--- src/rtl/cacheline_burst_adaptor_pkg.sv ---
`default_nettype none
// +--------------------------------------------------------------------------+
// | Package : cacheline_pkg                                                  |
// | Purpose : Shared types and elaboration helpers for the cache-line burst  |
// |           adaptor: burst FSM state encoding, beat count, byte-offset     |
// |           width and beat-index width derived from the line/bus widths.   |
// | Rev     : 1.0 - initial release                                          |
// +--------------------------------------------------------------------------+
package cacheline_pkg;

  typedef enum logic [1:0] {
    IDLE     = 2'd0,
    RD_BURST = 2'd1,
    WR_BURST = 2'd2,
    DONE     = 2'd3
  } burst_state_e;

  // Number of bus beats that make up one cache line.
  function automatic int beats_f(input int line_w, input int bus_w);
    return line_w / bus_w;
  endfunction

  // Width of the byte offset inside one cache line.
  function automatic int off_w_f(input int line_w);
    return $clog2(line_w / 8);
  endfunction

  // Width of the beat counter; kept at least 1 so a degenerate
  // configuration still elaborates far enough to report its error.
  function automatic int beat_idx_w_f(input int line_w, input int bus_w);
    return (beats_f(line_w, bus_w) > 1) ? $clog2(beats_f(line_w, bus_w)) : 1;
  endfunction

endpackage : cacheline_pkg
`default_nettype wire

--- src/rtl/cacheline_burst_adaptor_line_beat_buffer.sv ---
`default_nettype none
// +--------------------------------------------------------------------------+
// | Module  : line_beat_buffer                                               |
// | Purpose : One cache-line register that is loaded either as a whole line  |
// |           or one bus-wide beat at a time, and read back either as a      |
// |           whole line or as the beat selected by beat_idx.                |
// | Ports   : clk, rst        - clock, synchronous active-high reset         |
// |           load_line       - capture line_in into the register            |
// |           line_in         - full line to capture                         |
// |           load_beat       - capture beat_in into slice beat_idx          |
// |           beat_idx        - beat slice selected for load and readout     |
// |           beat_in         - beat to capture                              |
// |           beat_out        - slice beat_idx of the register               |
// |           line_out        - whole register                               |
// | Rev     : 1.0 - initial release                                          |
// +--------------------------------------------------------------------------+
module line_beat_buffer
  import cacheline_pkg::*;
#(
  parameter int LINE_W = 256,
  parameter int BUS_W  = 64,
  parameter int IDX_W  = beat_idx_w_f(LINE_W, BUS_W)
) (
  input  logic              clk,
  input  logic              rst,
  input  logic              load_line,
  input  logic [LINE_W-1:0] line_in,
  input  logic              load_beat,
  input  logic [IDX_W-1:0]  beat_idx,
  input  logic [BUS_W-1:0]  beat_in,
  output logic [BUS_W-1:0]  beat_out,
  output logic [LINE_W-1:0] line_out
);

  localparam int BEATS = beats_f(LINE_W, BUS_W);

  logic [LINE_W-1:0] line_q;
  logic [LINE_W-1:0] line_d;

  // A whole-line load takes priority over a beat load.
  always_comb begin
    line_d = line_q;
    if (load_line) begin
      line_d = line_in;
    end else if (load_beat) begin
      for (int i = 0; i < BEATS; i++) begin
        if (beat_idx == IDX_W'(i)) begin
          line_d[i*BUS_W +: BUS_W] = beat_in;
        end
      end
    end
  end

  always_ff @(posedge clk) begin
    if (rst) begin
      line_q <= '0;
    end else begin
      line_q <= line_d;
    end
  end

  always_comb begin
    beat_out = '0;
    for (int i = 0; i < BEATS; i++) begin
      if (beat_idx == IDX_W'(i)) begin
        beat_out = line_q[i*BUS_W +: BUS_W];
      end
    end
  end

  assign line_out = line_q;

endmodule : line_beat_buffer
`default_nettype wire

--- src/rtl/cacheline_burst_adaptor.sv ---
`default_nettype none
// +--------------------------------------------------------------------------+
// | Module  : cacheline_burst_adaptor                                        |
// | Purpose : Bridges a cache controller's full-line port to a narrow burst  |
// |           memory port. A line read is assembled from BEATS bus beats and |
// |           a line write is split into BEATS beats, lowest word first, at  |
// |           a line-aligned burst address.                                  |
// | Ports   : clk, rst                   - clock, sync active-high reset     |
// |           ca_address/ca_read/ca_write/ca_wdata - cache-side request      |
// |           ca_rdata/ca_resp           - assembled line, completion pulse  |
// |           pm_address/pm_read/pm_write/pm_wdata - memory burst request    |
// |           pm_rdata/pm_resp           - memory beat data, beat handshake  |
// | Rev     : 1.0 - initial release                                          |
// +--------------------------------------------------------------------------+
module cacheline_burst_adaptor
  import cacheline_pkg::*;
#(
  parameter int LINE_W = 256,
  parameter int BUS_W  = 64,
  parameter int ADDR_W = 32
) (
  input  logic              clk,
  input  logic              rst,
  input  logic [ADDR_W-1:0] ca_address,
  input  logic              ca_read,
  input  logic              ca_write,
  input  logic [LINE_W-1:0] ca_wdata,
  output logic [LINE_W-1:0] ca_rdata,
  output logic              ca_resp,
  output logic [ADDR_W-1:0] pm_address,
  output logic              pm_read,
  output logic              pm_write,
  output logic [BUS_W-1:0]  pm_wdata,
  input  logic [BUS_W-1:0]  pm_rdata,
  input  logic              pm_resp
);

  localparam int BEATS  = beats_f(LINE_W, BUS_W);
  localparam int OFF_W  = off_w_f(LINE_W);
  localparam int BEAT_W = beat_idx_w_f(LINE_W, BUS_W);
  localparam logic [BEAT_W-1:0] LAST_BEAT = BEAT_W'(BEATS - 1);

  if ((LINE_W % BUS_W) != 0 || BEATS < 2) begin : g_bad_params
    $error("cacheline_burst_adaptor: LINE_W must be a multiple of BUS_W with at least 2 beats");
  end

  burst_state_e      state_q, state_d;
  logic [BEAT_W-1:0] beat_q, beat_d;
  logic [ADDR_W-1:0] pm_address_q, pm_address_d;

  logic              load_line;
  logic              load_beat;
  logic [BUS_W-1:0]  beat_data;

  // The byte offset within the line never reaches the memory port.
  logic unused_offset_bits;
  assign unused_offset_bits = ^ca_address[OFF_W-1:0];

  line_beat_buffer #(
    .LINE_W (LINE_W),
    .BUS_W  (BUS_W)
  ) u_buffer (
    .clk       (clk),
    .rst       (rst),
    .load_line (load_line),
    .line_in   (ca_wdata),
    .load_beat (load_beat),
    .beat_idx  (beat_q),
    .beat_in   (pm_rdata),
    .beat_out  (beat_data),
    .line_out  (ca_rdata)
  );

  // State register.
  always_ff @(posedge clk) begin
    if (rst) begin
      state_q      <= IDLE;
      beat_q       <= '0;
      pm_address_q <= '0;
    end else begin
      state_q      <= state_d;
      beat_q       <= beat_d;
      pm_address_q <= pm_address_d;
    end
  end

  // Next-state logic. pm_resp only matters inside a burst; the request
  // lines only matter in IDLE, so a request still held during DONE
  // cannot start a second burst.
  always_comb begin
    state_d      = state_q;
    beat_d       = beat_q;
    pm_address_d = pm_address_q;
    load_line    = 1'b0;
    load_beat    = 1'b0;
    case (state_q)
      IDLE: begin
        if (ca_write || ca_read) begin
          state_d      = ca_write ? WR_BURST : RD_BURST;
          pm_address_d = {ca_address[ADDR_W-1:OFF_W], {OFF_W{1'b0}}};
          beat_d       = '0;
          load_line    = 1'b1;
        end
      end
      RD_BURST, WR_BURST: begin
        if (pm_resp) begin
          load_beat = (state_q == RD_BURST);
          if (beat_q == LAST_BEAT) begin
            beat_d  = '0;
            state_d = DONE;
          end else begin
            beat_d = beat_q + BEAT_W'(1);
          end
        end
      end
      DONE: begin
        state_d = IDLE;
      end
      default: begin
        state_d = IDLE;
        beat_d  = '0;
      end
    endcase
  end

  // Outputs, decoded from the current state only.
  always_comb begin
    ca_resp  = (state_q == DONE);
    pm_read  = (state_q == RD_BURST);
    pm_write = (state_q == WR_BURST);
    pm_wdata = (state_q == WR_BURST) ? beat_data : '0;
  end

  assign pm_address = pm_address_q;

endmodule : cacheline_burst_adaptor
`default_nettype wire
--- config.mk ---
export PLATFORM = ihp-sg13g2
export DESIGN_NAME = cacheline_burst_adaptor
export DESIGN_NICKNAME = d
export VERILOG_FILES = /design/src/rtl/cacheline_burst_adaptor_pkg.sv /design/src/rtl/cacheline_burst_adaptor_line_beat_buffer.sv /design/src/rtl/cacheline_burst_adaptor.sv
export SDC_FILE = /design/constraint.sdc
export NUM_CORES = 1
export LEC_CHECK = 0
export BUFFER_PORTS_ARGS = -buffer_cell sg13g2_buf_4
export CAP_MARGIN = 20
export CORE_MARGIN = 22
export CORE_UTILIZATION = 43
export DETAILED_ROUTE_END_ITERATION = 12
export GPL_ROUTABILITY_DRIVEN = 0
export PLACE_DENSITY = 0.8
export SETUP_SLACK_MARGIN = 0.1
export SLEW_MARGIN = 15
export SYNTH_ARGS = -nofsm -noshare
export SYNTH_HDL_FRONTEND = slang
export SYNTH_HIERARCHICAL = 1
export SYNTH_SLANG_ARGS = --single-unit
--- constraint.sdc ---
create_clock -name clk -period 3.7 [get_ports clk]
set_input_delay 0.74 -clock clk [delete_from_list [all_inputs] [get_ports clk]]
set_output_delay 0.74 -clock clk [all_outputs]
set_load 0.02 [all_outputs]
---- Word level (Yosys, flattened, before mapping) ----
Cells that the tools add are included.
word-level totals
  logic and storage cells ................. 58
  register bits after elaboration ......... 287
  bits of input ports ..................... 357
  output and inout port bits .............. 355
cells by class
  add/subtract/negate cells ............... 1
  mux-type cells .......................... 24
  equal/unequal tests ..................... 9
  reduce and logical (&&, ||, !) cells .... 17
operator list
  operator                                        count
  two-way mux 64 bit                              9
  two-way mux 256 bit                             2
  two-way mux 2 bit                               7
  nonzero test 2 bit                              6
  AND reduction 2 bit                             5
  == test 2 bit (second input constant)           4
  != test 2 bit (second input constant)           3
  case mux 2 bit (3 select lines)                 1
  AND reduction 3 bit                             2
  == test 2 x 1 -> 1 bit (second input constant)  2
  zero test 2 bit                                 2
  two-way mux 1 bit                               4
  case mux 2 bit (2 select lines)                 1
  adder 2 x 1 -> 2 bit (second input constant)    1
  OR reduction 2 bit                              1
  logical OR 1 bit                                1

---- Longest topological paths before layout ----
Gate-level depths: netlist of run 1.
  depth in word-level cells ............... 6
  gate-level depth with buffers ........... 10
  depth with buffers taken out ............ 6

---- Cells and area by module ----
Netlist of run 1, hierarchy kept.
by module, submodules not included
  module                   times used  area each (µm²)  cells each  sequential area each (µm²)
  line_beat_buffer         1           25996.7          1330        12541.1
  cacheline_burst_adaptor  1           3614.3           235         1518.7

---- Worst setup path before layout of run 1 ----
Ideal clock, no wire load.
  kind .................................... input to register
  start ................................... in ca_write
  end ..................................... reg u_buffer.line_q[41] (netlist: u_buffer/line_out[41])
  stages on the path ...................... 10
  arrival time ............................ 1.586 ns
  library setup time ...................... 0.138 ns
  buffers on the path ..................... 6
  slack ................................... 1.976 ns
  required time ........................... 3.562 ns
  path through ............................ nor2_1 buf_4 buf_8 nor2_1 buf_8 buf_8 buf_8 buf_4 a21oi_1 a221oi_1
on the way
  word-level cells in the longest chain between the ends .. 5
  elaborated cells on any way between the ends .. 7
  those cells by class .................... 3 x mux; 4 x reduce/logical
RTL lines
  what                                  RTL line                                        text
  from (decl)                           cacheline_burst_adaptor.sv:26                   input logic ca_write,
  logical OR 1 bit (*)                  cacheline_burst_adaptor.sv:98                   if (ca_write || ca_read) begin
  two-way mux 1 bit (*)                 cacheline_burst_adaptor.sv:98
  two-way mux 1 bit (*)                 cacheline_burst_adaptor.sv:96                   case (state_q)
  net load_line                         cacheline_burst_adaptor.sv:51                   logic load_line;
  nonzero test 2 bit (no source line)   --
  AND reduction 2 bit (no source line)  --
  to (signal assigned)                  cacheline_burst_adaptor_line_beat_buffer.sv:58  line_q <= line_d;
  to (decl)                             cacheline_burst_adaptor_line_beat_buffer.sv:37  logic [LINE_W-1:0] line_q;
The timed path passes the listed nets; every way through them passes the cells marked *.
A chain may end at the register's enable or synchronous reset.

---- Worst setup path after layout of run 1 ----
  start ................................... in ca_write
  end ..................................... reg u_buffer.line_q[215] (netlist: u_buffer/line_out[215])
The elaborated chain is that of the path after synthesis.

==> results of run 1 <==
## flip-flops by register name, summed over array words and instances, names as in the netlist
signal             cells
pm_address            27
beat_q                 2
state_q                2
u_buffer/line_out    256
## cell type report
| class | count | area (um^2) |
|---|---|---|
| clock buffers | 49 | 2030 |
| clock inverters | 1 | 5.44 |
| fillers | 3331 | 25300 |
| inverters | 4 | 29.0 |
| multi-input cells | 1077 | 12600 |
| flip-flops and latches | 287 | 14100 |
| tie cells | 292 | 2120 |
| repair buffers | 982 | 12200 |
## how the worst min path moves through the flow
stage	startpoint	to	slack (ns)	depth (start not counted)
CTS	pm_address[19]	pm_address[19]	0.31	2
detailed placement	pm_address[19]	pm_address[19]	0.30	2
floorplan	beat_q[1]	state_q[1]	0.34	2
global route	pm_address[19]	pm_address[19]	0.33	2
finish	pm_address[19]	pm_address[19]	0.32	2
global placement	pm_address[9]	pm_address[9]	0.30	2
## cell families (layout without fill, tap and decap cells)
group,Yosys count,after routing,share of synthesized area
compound gates,576,576,0.224
simple gates,436,436,0.119
flops,287,287,0.475
buf+inv,198,1036,0.0988
mux,65,65,0.0830
other cells,3,292,0.000735
## power groups by stage
stage                     logic [W]  clock network (W)  registers (W)
final                       0.00196            0.00269        0.00488
after global routing        0.00209            0.00281        0.00491
after CTS                   0.00194            0.00270        0.00487
after detailed placement    0.00193                  0        0.00490
after global placement      0.00189                  0        0.00489
after floorplan            0.000898                  0        0.00499
## cell usage after synthesis (all sizes together)
master / instances / area [um^2]
nor2b: 64 / 581
a221oi: 257 / 3730
nor2: 260 / 1890
dfrbpq: 287 / 14100
a21oi: 287 / 2600
nand4: 2 / 21.8
nand2b: 7 / 74.4
buf: 194 / 2900
tielo: 1 / 7.26
and2: 66 / 599
o21ai: 30 / 272
nand3b: 3 / 38.1
or2: 3 / 29.0
mux4: 64 / 2440
inv: 4 / 29.0
tiehi: 2 / 14.5
a21o: 2 / 25.4
mux2: 1 / 18.1
nand2: 3 / 29.0
nand3: 28 / 254
## cell usage in the layout, fill, tap and decap left out
cell / instances
a21oi_1: 287
buf_8: 10
inv_4: 1
nand2b_1: 5
and2_1: 66
or2_1: 2
o21ai_1: 30
nand3_1: 28
inv_1: 3
tielo: 5
nor2_1: 259
tiehi: 287
nand3b_1: 3
mux4_1: 64
or2_2: 1
inv_2: 1
dfrbpq_1: 287
buf_2: 8
nand2_2: 2
buf_1: 272
buf_16: 40
mux2_1: 1
a221oi_1: 257
buf_4: 701
a21o_1: 2
nand2_1: 1
nand4_1: 2
nor2_2: 1
nor2b_1: 64
nand2b_2: 2
## per-stage QoR
stage          cell area, um^2  cells  worst slack, ns  hold WS (ns)  total power, W
6_report                 43100   2692            0.856         0.316         0.00953
3_5_place_dp             41100   2642            0.544         0.302         0.00683
4_1_cts                  43100   2692            0.883         0.310         0.00951
5_1_grt                  43100   2692            0.711         0.326         0.00980
2_1_floorplan            31700   1854             1.98         0.341         0.00589
3_3_place_gp             41100   2641            0.898         0.298         0.00678
## critical path, cell delays in order
cell	delay (ns)
buf_4	0.08
nor2_1	0.12
nor2_1	0.47
buf_8	0.20
buf_1	0.23
buf_1	0.22
buf_1	0.17
buf_1	0.16
buf_1	0.18
buf_1	0.16
a21oi_1	0.09
a221oi_1	0.17
## routing by layer
metal	global-route usage	up-vias
Metal1	-	8188
Metal2	0.325	8247
Metal3	0.235	670
Metal4	0.00470	8
Metal5	0	-
==> impl_metrics.yaml, run 1 <==
worst_setup_path:
  rr_worst_depth: 11
  path_class: "in -> reg"
  crit_path_max_fanout: 8
  rrSetupSlack_ns: 1.03
  endpoint_kind: "register"
  startpoint_type: "primary input"
  rr_startpoint: "state_q[1]"
  setup.worst_path.start: "ca_write"
  worstReg2RegEnd: "u_buffer/line_out[215]"
  cp_data_required_time_ns: 3.85
  worstPathArrival_ns: 2.99
  endpoint: "u_buffer/line_out[215]"
sta:
  fin_crit_ns: 2.84
  fin_setup_tns_ns: 0
  slew_headroom: 0.777
  fanout_violations: 0
  timing.final.crit_share: 0.769
  setup_viol: 0
  rsz0062_at_grt: "false"
  hold_viol_final: 0
  slew_violations: 0
  tightestPinTransition_ns: 0.558
  fmax_mhz: 352
  finClkSkew_ns: 0.0140
clock_network:
  ctsResizeCount: 0
  h-tree-depth: 3
  ctsRootBufferMaster: "buf_8"
  cts.clk_slew.worst_paths_ns: 0.03
  cts_made_buffers: 45
  cts-hold-fix-buffers: 0
  insertion_delay_ns: 0.32
  tritoncts: "built"
  postCtsSetupRepairBufs: 0
  cts_sinks: 287
  cts_max_path_buffers: 3
detailed_routing:
  vias: 17100
  avgViaCountPerCell: 6.36
  drt_iter0_drc: 1293
  wl_metal4_mm: 3.90
  drt-pass1-iter-count: 5
  wl_metal3_mm: 49.3
  drc: 0
  wl_metal2_mm: 50.0
  totalWireLength_mm: 103
  top_layer_used: "Metal5"
  drtAntennaViolNets: 0
  wire_per_inst_um: 38.3
floorplan:
  core_mm2: 0.0684
  die_height_um: 306
  tapCellCount: 0
  ios: 712
  rows: 69
  die_w_um: 306
  die-area_mm2: 0.0939
  initial_core_util: 0.433
final_layout:
  drive_gt1_frac: 0.285
  final_util: 0.630
  syn2layout_area_growth_pct: 45.5
  antenna_cells: 0
  fin_nets: 3046
placed_design:
  io_buffers: 701
  dp_hpwl_mm: 87.2
power:
  switching_share: 0.233
  p_int_w: 0.00731
  seqPwrFrac: 0.512
  switchingPower_w: 0.00222
  peakVddDrop_v: 0.00419
  p_leak_nw: 1950
  comb_power_share: 0.205
  clock_power_share: 0.282
  powerDensity_mw_per_mm2: 221
yosys:
  synth_area_mm2: 0.0296
  synth_warnings: 4
  syn-instance-count: 1565
  yosysSeqAreaShare: 0.475
  netlist-cell-type-count: 30
  synth_seq_cells: 287
  avgSynthCellArea_um2: 18.9
global_route:
  grt_start_max_net_pins: 9
  antenna_found_initial: 0
  grt_overflow: 0
  grt_pass1_vias: 17500
  grt_pass1_wl_mm: 147
  grt.total_usage: 0.139
run_status:
  status: "completed"
run:
  drv_cap: 0
worst_hold_path:
  min_path_type: "reg -> reg"
Note: power is estimated with default switching activity, not from simulation.
==> run 2, diff against run 1 <==
ABC_AREA = 1   (was unset)
PLACE_DENSITY = 0.78   (was 0.8)
clock period = 2.9 ns   (was 3.7 ns; I/O delays follow)
==> run 2 against run 1 <==
Compared with the run above:
- sequential share of layout area decreased by 3.6 points
- non-clock buffer count increased by 21
- largest cell class is now multi-input gates
- die area increased by 15%
- final cell count increased by 45%
- critical path depth decreased by 3
- combinational power increased to 5.1 times the previous value
- cell area increased by 12%
- count of clock-buffer cells in the layout unchanged
- sequential power increased by 75%
- via count increased by 23%
- utilization decreased by 3.1 points
==> impl_metrics.yaml, run 2 <==
final_layout:
  fin_nets: 4251
  mostFrequentLayoutCells: "buf_4, nand2_1, inv_1, nor2_1"
  mostFrequentLayoutCell: "buf_4"
  antenna_cells: 0
  drive_gt1_frac: 0.213
  largest_reg_flops: 256
  syn2layout_area_growth_pct: 38.7
  fillCellCount: 4571
worst_setup_path:
  cp_data_required_time_ns: 2.32
  slowest_stage: "dfrbpq_1"
  rr_startpoint: "state_q[1]"
  cpPeakStageDelay_ns: 0.21
  path_buf_inv: 5
  crit_path_max_fanout: 8
  cp_num_cells: 9
  worstPathArrival_ns: 1.73
  path_class: "reg -> out"
  worstReg2RegEnd: "u_buffer/line_out[59]"
  startpoint_type: "register"
  rr_worst_depth: 12
  rrSetupSlack_ns: 0.93
  critPathTopFamily: "buffers and inverters"
  crit_chain: "buf_1, nand2_1, inv_2, buf_2, buf_1, a22oi_1, nand2_1, nor2b_1, buf_4"
  endpoint_kind: "primary output"
clock_network:
  h-tree-depth: 3
  tritoncts: "built"
  postCtsSetupRepairBufs: 0
  ctsRootBufferMaster: "buf_16"
  cts_sinks: 287
  insertion_delay_ns: 0.27
  cts-hold-fix-buffers: 0
  cts_made_buffers: 45
  cts.clk_slew.worst_paths_ns: 0.02
  cts_max_path_buffers: 3
  ctsResizeCount: 0
detailed_routing:
  vias: 21000
  wire_per_inst_um: 29.3
  drt_iter0_drc: 1231
  drt-pass1-iter-count: 5
  drtAntennaViolNets: 0
  avgViaCountPerCell: 5.38
  drc: 0
  totalWireLength_mm: 114
run_status:
  status: "completed"
floorplan:
  tapCellCount: 0
  ios: 712
  die-area_mm2: 0.108
  die_height_um: 329
  initial_core_util: 0.432
  rows: 75
  core_mm2: 0.0807
  die_w_um: 329
yosys:
  avgSynthCellArea_um2: 12.7
  synth.area.top_cells: "dfrbpq_1, nand2_1, nor2_1"
  yosysTopAreaCell: "dfrbpq_1"
  synth_warnings: 4
  syn-instance-count: 2755
  synth_common_cells: "nand2_1, inv_1, nor2_1"
  synth_top_area_share: 0.403
  synth_top_flop_cell: "dfrbpq_1"
  synth.most_common_cell: "nand2_1"
  synth_seq_cells: 287
  synth_area_mm2: 0.0349
  yosysSeqAreaShare: 0.403
  netlist-cell-type-count: 24
sta:
  setup_viol: 0
  fanout_violations: 0
  slew_violations: 0
  hold_viol_final: 0
  timing.final.crit_share: 0.797
  fmax_mhz: 433
  fin_setup_tns_ns: 0
  tightestPinTransition_ns: 0.389
  rsz0062_at_grt: "false"
  fin_crit_ns: 2.31
  fin_hold_ws_ns: 0.288
  finClkSkew_ns: 0.00786
  slew_headroom: 0.845
power:
  powerDensity_mw_per_mm2: 460
  p_leak_nw: 2340
  peakVddDrop_v: 0.0190
placed_design:
  io_buffers: 701
  dp_hpwl_mm: 95.7
global_route:
  grt.total_usage: 0.133
  grt_pass1_vias: 20300
  grt_pass1_wl_mm: 162
  grt_overflow: 0
  antenna_found_initial: 1
  grt_start_max_net_pins: 9
worst_hold_path:
  min-delay-start: "pm_address[17]"
  min_path_type: "reg -> reg"
  hold_end: "pm_address[17]"
  whs_path_depth: 2
run:
  drv_cap: 0
## run 2: how the worst max path moves through the flow
stage | slack [ns] | startpoint | endpoint
4_1_cts | 0.56 | beat_q[1] | pm_wdata[63]
6_report | 0.59 | beat_q[0] | pm_wdata[4]
3_3_place_gp | 0.62 | ca_write | u_buffer/line_out[59]
2_1_floorplan | 1.17 | ca_write | u_buffer/line_out[50]
3_5_place_dp | 0.56 | ca_write | u_buffer/line_out[59]
5_1_grt | 0.44 | beat_q[0] | pm_wdata[30]
## run 2: logic make-up (layout without fill, tap and decap cells)
logic type	count (synthesis)	count (layout)	synth area share
AND/OR/NAND/NOR	1411	1411	0.323
buffers and inverters	688	1541	0.172
AO/OA/AOI/OAI	366	366	0.101
flip-flops	287	287	0.403
other	3	292	0.000625
## run 2: worst reg2reg max path, stage by stage, from the launching register on
cell and delay (ns):
dfrbpq_1 0.24, nor2_2 0.08, o21ai_1 0.06, inv_1 0.23, inv_8 0.09, buf_2 0.21, buf_1 0.19, buf_1 0.17
buf_1 0.18, nand2_1 0.16, and2_1 0.11, nand2_1 0.03, nor2b_1 0.09
## run 2: final cells by class
type,count,area [um^2],area share
multi-input combinational,1777,14800,0.306
sequential,287,14100,0.291
timing repair buffer,1003,12500,0.258
inverter,488,2680,0.0554
clock buffer,49,2220,0.0459
tie,292,2120,0.0438
clock inverter,1,5.44,0.000113
## run 2: where the power goes
part | internal [W] | switching, W | total, W
Sequential | 0.00754 | 0.000990 | 0.00853
Combinational | 0.00427 | 0.00570 | 0.00998
Clock | 0.00246 | 0.00128 | 0.00374
Total | 0.0143 | 0.00797 | 0.0222
## run 2: layer usage
metal,vias to the layer above,GRT usage,wire length [um]
Metal1,10700,-,-
Metal2,9566,0.329,56800
Metal3,718,0.212,51300
Metal4,4,0.00539,5980
Metal5,-,0,30
## run 2: through the flow
step | area (um^2) | util | power (W) | setup WS [ns] | cells
after floorplan | 37000 | - | 0.0149 | 1.17 | 3044
after global placement | 46100 | 0.572 | 0.0183 | 0.619 | 3847
after detailed placement | 46100 | 0.572 | 0.0184 | 0.562 | 3847
after CTS | 48400 | 0.599 | 0.0222 | 0.557 | 3897
after global routing | 48400 | 0.599 | 0.0234 | 0.440 | 3897
final | 48400 | 0.599 | 0.0222 | 0.590 | 3897
==> run 3, diff against run 2 <==
ABC_AREA = 0   (was 1)
PLACE_DENSITY = 0.83   (was 0.78)
clock period = 2.06 ns   (was 2.9 ns; I/O delays follow)
==> run 3 against run 2 <==
Compared with the run above:
- count of clock-buffer cells in the layout unchanged
- clock skew grew 0.0028 ns
- routed wire length fell by 8.1%
- first-iteration DRC count increased by 3.8%
- largest cell class is now registers
- critical path depth down 4
- cell area is 10% lower
- sequential share of layout area is 3.2 points higher
- critical endpoint is now pm_wdata[59]
- combinational power is 64% lower
- via count fell by 17%
==> impl_metrics.yaml, run 3 (synthesized netlist as in run 1, its figures left out) <==
power:
  switching_share: 0.234
  p_leak_nw: 1950
  peakVddDrop_v: 0.00665
  switchingPower_w: 0.00402
  seqPwrFrac: 0.510
  clock_power_share: 0.282
  comb_power_share: 0.208
  p_int_w: 0.0132
  powerDensity_mw_per_mm2: 395
clock_network:
  cts_max_path_buffers: 3
  cts.clk_slew.worst_paths_ns: 0.03
  tritoncts: "built"
  cts_sinks: 287
  h-tree-depth: 3
  insertion_delay_ns: 0.31
  ctsRootBufferMaster: "buf_8"
  cts_made_buffers: 45
placed_design:
  dp_hpwl_mm: 87.8
  io_buffers: 701
sta:
  timing.final.crit_share: 0.890
  finClkSkew_ns: 0.0106
  slew_headroom: 0.891
  fin_hold_ws_ns: 0.273
  fmax_mhz: 545
  fanout_violations: 0
  setup_viol: 0
  fin_setup_tns_ns: 0
  tightestPinTransition_ns: 0.274
  fin_crit_ns: 1.83
  hold_viol_final: 0
  rsz0062_at_grt: "false"
  slew_violations: 0
final_layout:
  mostFrequentLayoutCell: "buf_4"
  largest_reg_flops: 256
  fillCellCount: 3236
  drive_gt1_frac: 0.301
  fin_nets: 3069
  antenna_cells: 0
  syn2layout_area_growth_pct: 47.1
  mostFrequentLayoutCells: "buf_4, a21oi_1, tiehi, dfrbpq_1, nor2_1"
  final_util: 0.637
detailed_routing:
  drtAntennaViolNets: 0
  avgViaCountPerCell: 6.43
  drt-pass1-iter-count: 5
  drt_iter0_drc: 1278
  wl_metal3_mm: 48.7
  drc: 0
  wl_metal2_mm: 50.7
  wire_per_inst_um: 38.6
  totalWireLength_mm: 105
  wl_metal4_mm: 5.21
  vias: 17500
worst_hold_path:
  min_path_type: "in -> reg"
  min-delay-start: "ca_address[13]"
floorplan:
  die-area_mm2: 0.0939
  initial_core_util: 0.433
  tapCellCount: 0
  die_w_um: 306
  core_mm2: 0.0684
  ios: 712
  rows: 69
  die_height_um: 306
worst_setup_path:
  rrSetupSlack_ns: 0.26
  startpoint_type: "register"
  crit_path_max_fanout: 7
  endpoint_kind: "primary output"
  worstPathArrival_ns: 1.42
  setup.worst_path.start: "beat_q[1]"
  path_class: "reg -> out"
  cp_data_required_time_ns: 1.65
  rr_startpoint: "state_q[1]"
run:
  drv_cap: 0
run_status:
  status: "completed"
global_route:
  grt_pass1_wl_mm: 148
  grt.total_usage: 0.140
  grt_overflow: 0
  antenna_found_initial: 0
  grt_start_max_net_pins: 9
  grt_pass1_vias: 17400
run 3: layout make-up:
class / count / area [um^2] / share of cell area
Sequential cell: 287 / 14100 / 0.323
Timing Repair Buffer: 1005 / 12700 / 0.292
Multi-Input combinational cell: 1077 / 12600 / 0.290
Tie cell: 292 / 2120 / 0.0487
Clock buffer: 49 / 2030 / 0.0465
Inverter: 4 / 29.0 / 0.000667
Clock inverter: 1 / 5.44 / 0.000125
run 3: worst max-delay path, cell delays in order, from the launching register on:
cell,delay [ns]
dfrbpq_1,0.24
buf_2,0.18
buf_2,0.22
mux4_1,0.29
and2_1,0.08
buf_4,0.08
run 3: metal layers:
layer / up-vias / track usage / share of wire
Metal2: 8417 / 0.334 / 0.48
Metal3: 791 / 0.232 / 0.47
Metal4: 19 / 0.00739 / 0.050
Metal5: - / 0 / 0.0017
Metal1: 8242 / - / -
run 3: power groups by stage:
stage / Sequential, W / Clock [W] / Combinational [W]
after floorplan: 0.00897 / 0 / 0.00161
after global placement: 0.00879 / 0 / 0.00344
after detailed placement: 0.00881 / 0 / 0.00352
after CTS: 0.00876 / 0.00485 / 0.00355
after global routing: 0.00881 / 0.00503 / 0.00382
final: 0.00877 / 0.00484 / 0.00358
run 3: final timing paths:
path,cells past startpoint,endpoint
setup / recovery,5,pm_wdata[59]
hold / removal,3,pm_address[13]
setup reg to reg,8,u_buffer/line_out[222]
hold reg to reg,2,pm_address[13]
run 3: through the flow:
step	worst slack [ns]	instance area (um^2)	std cells	total power, W
global placement	0.120	41500	2663	0.0122
finish	0.226	43500	2715	0.0172
detailed placement	0.0935	41500	2663	0.0123
global route	0.136	43500	2715	0.0177
floorplan	0.664	31700	1854	0.0106
CTS	0.113	43500	2713	0.0172
run 3: timing repair:
| action | 4_1_cts | 5_1_grt |
|---|---|---|
| hold buffers | 0 | 0 |
| endpoints found under the setup margin | 0 | 77 |
| setup buffers | 0 | 2 |
| gates resized for setup | 0 | 7 |
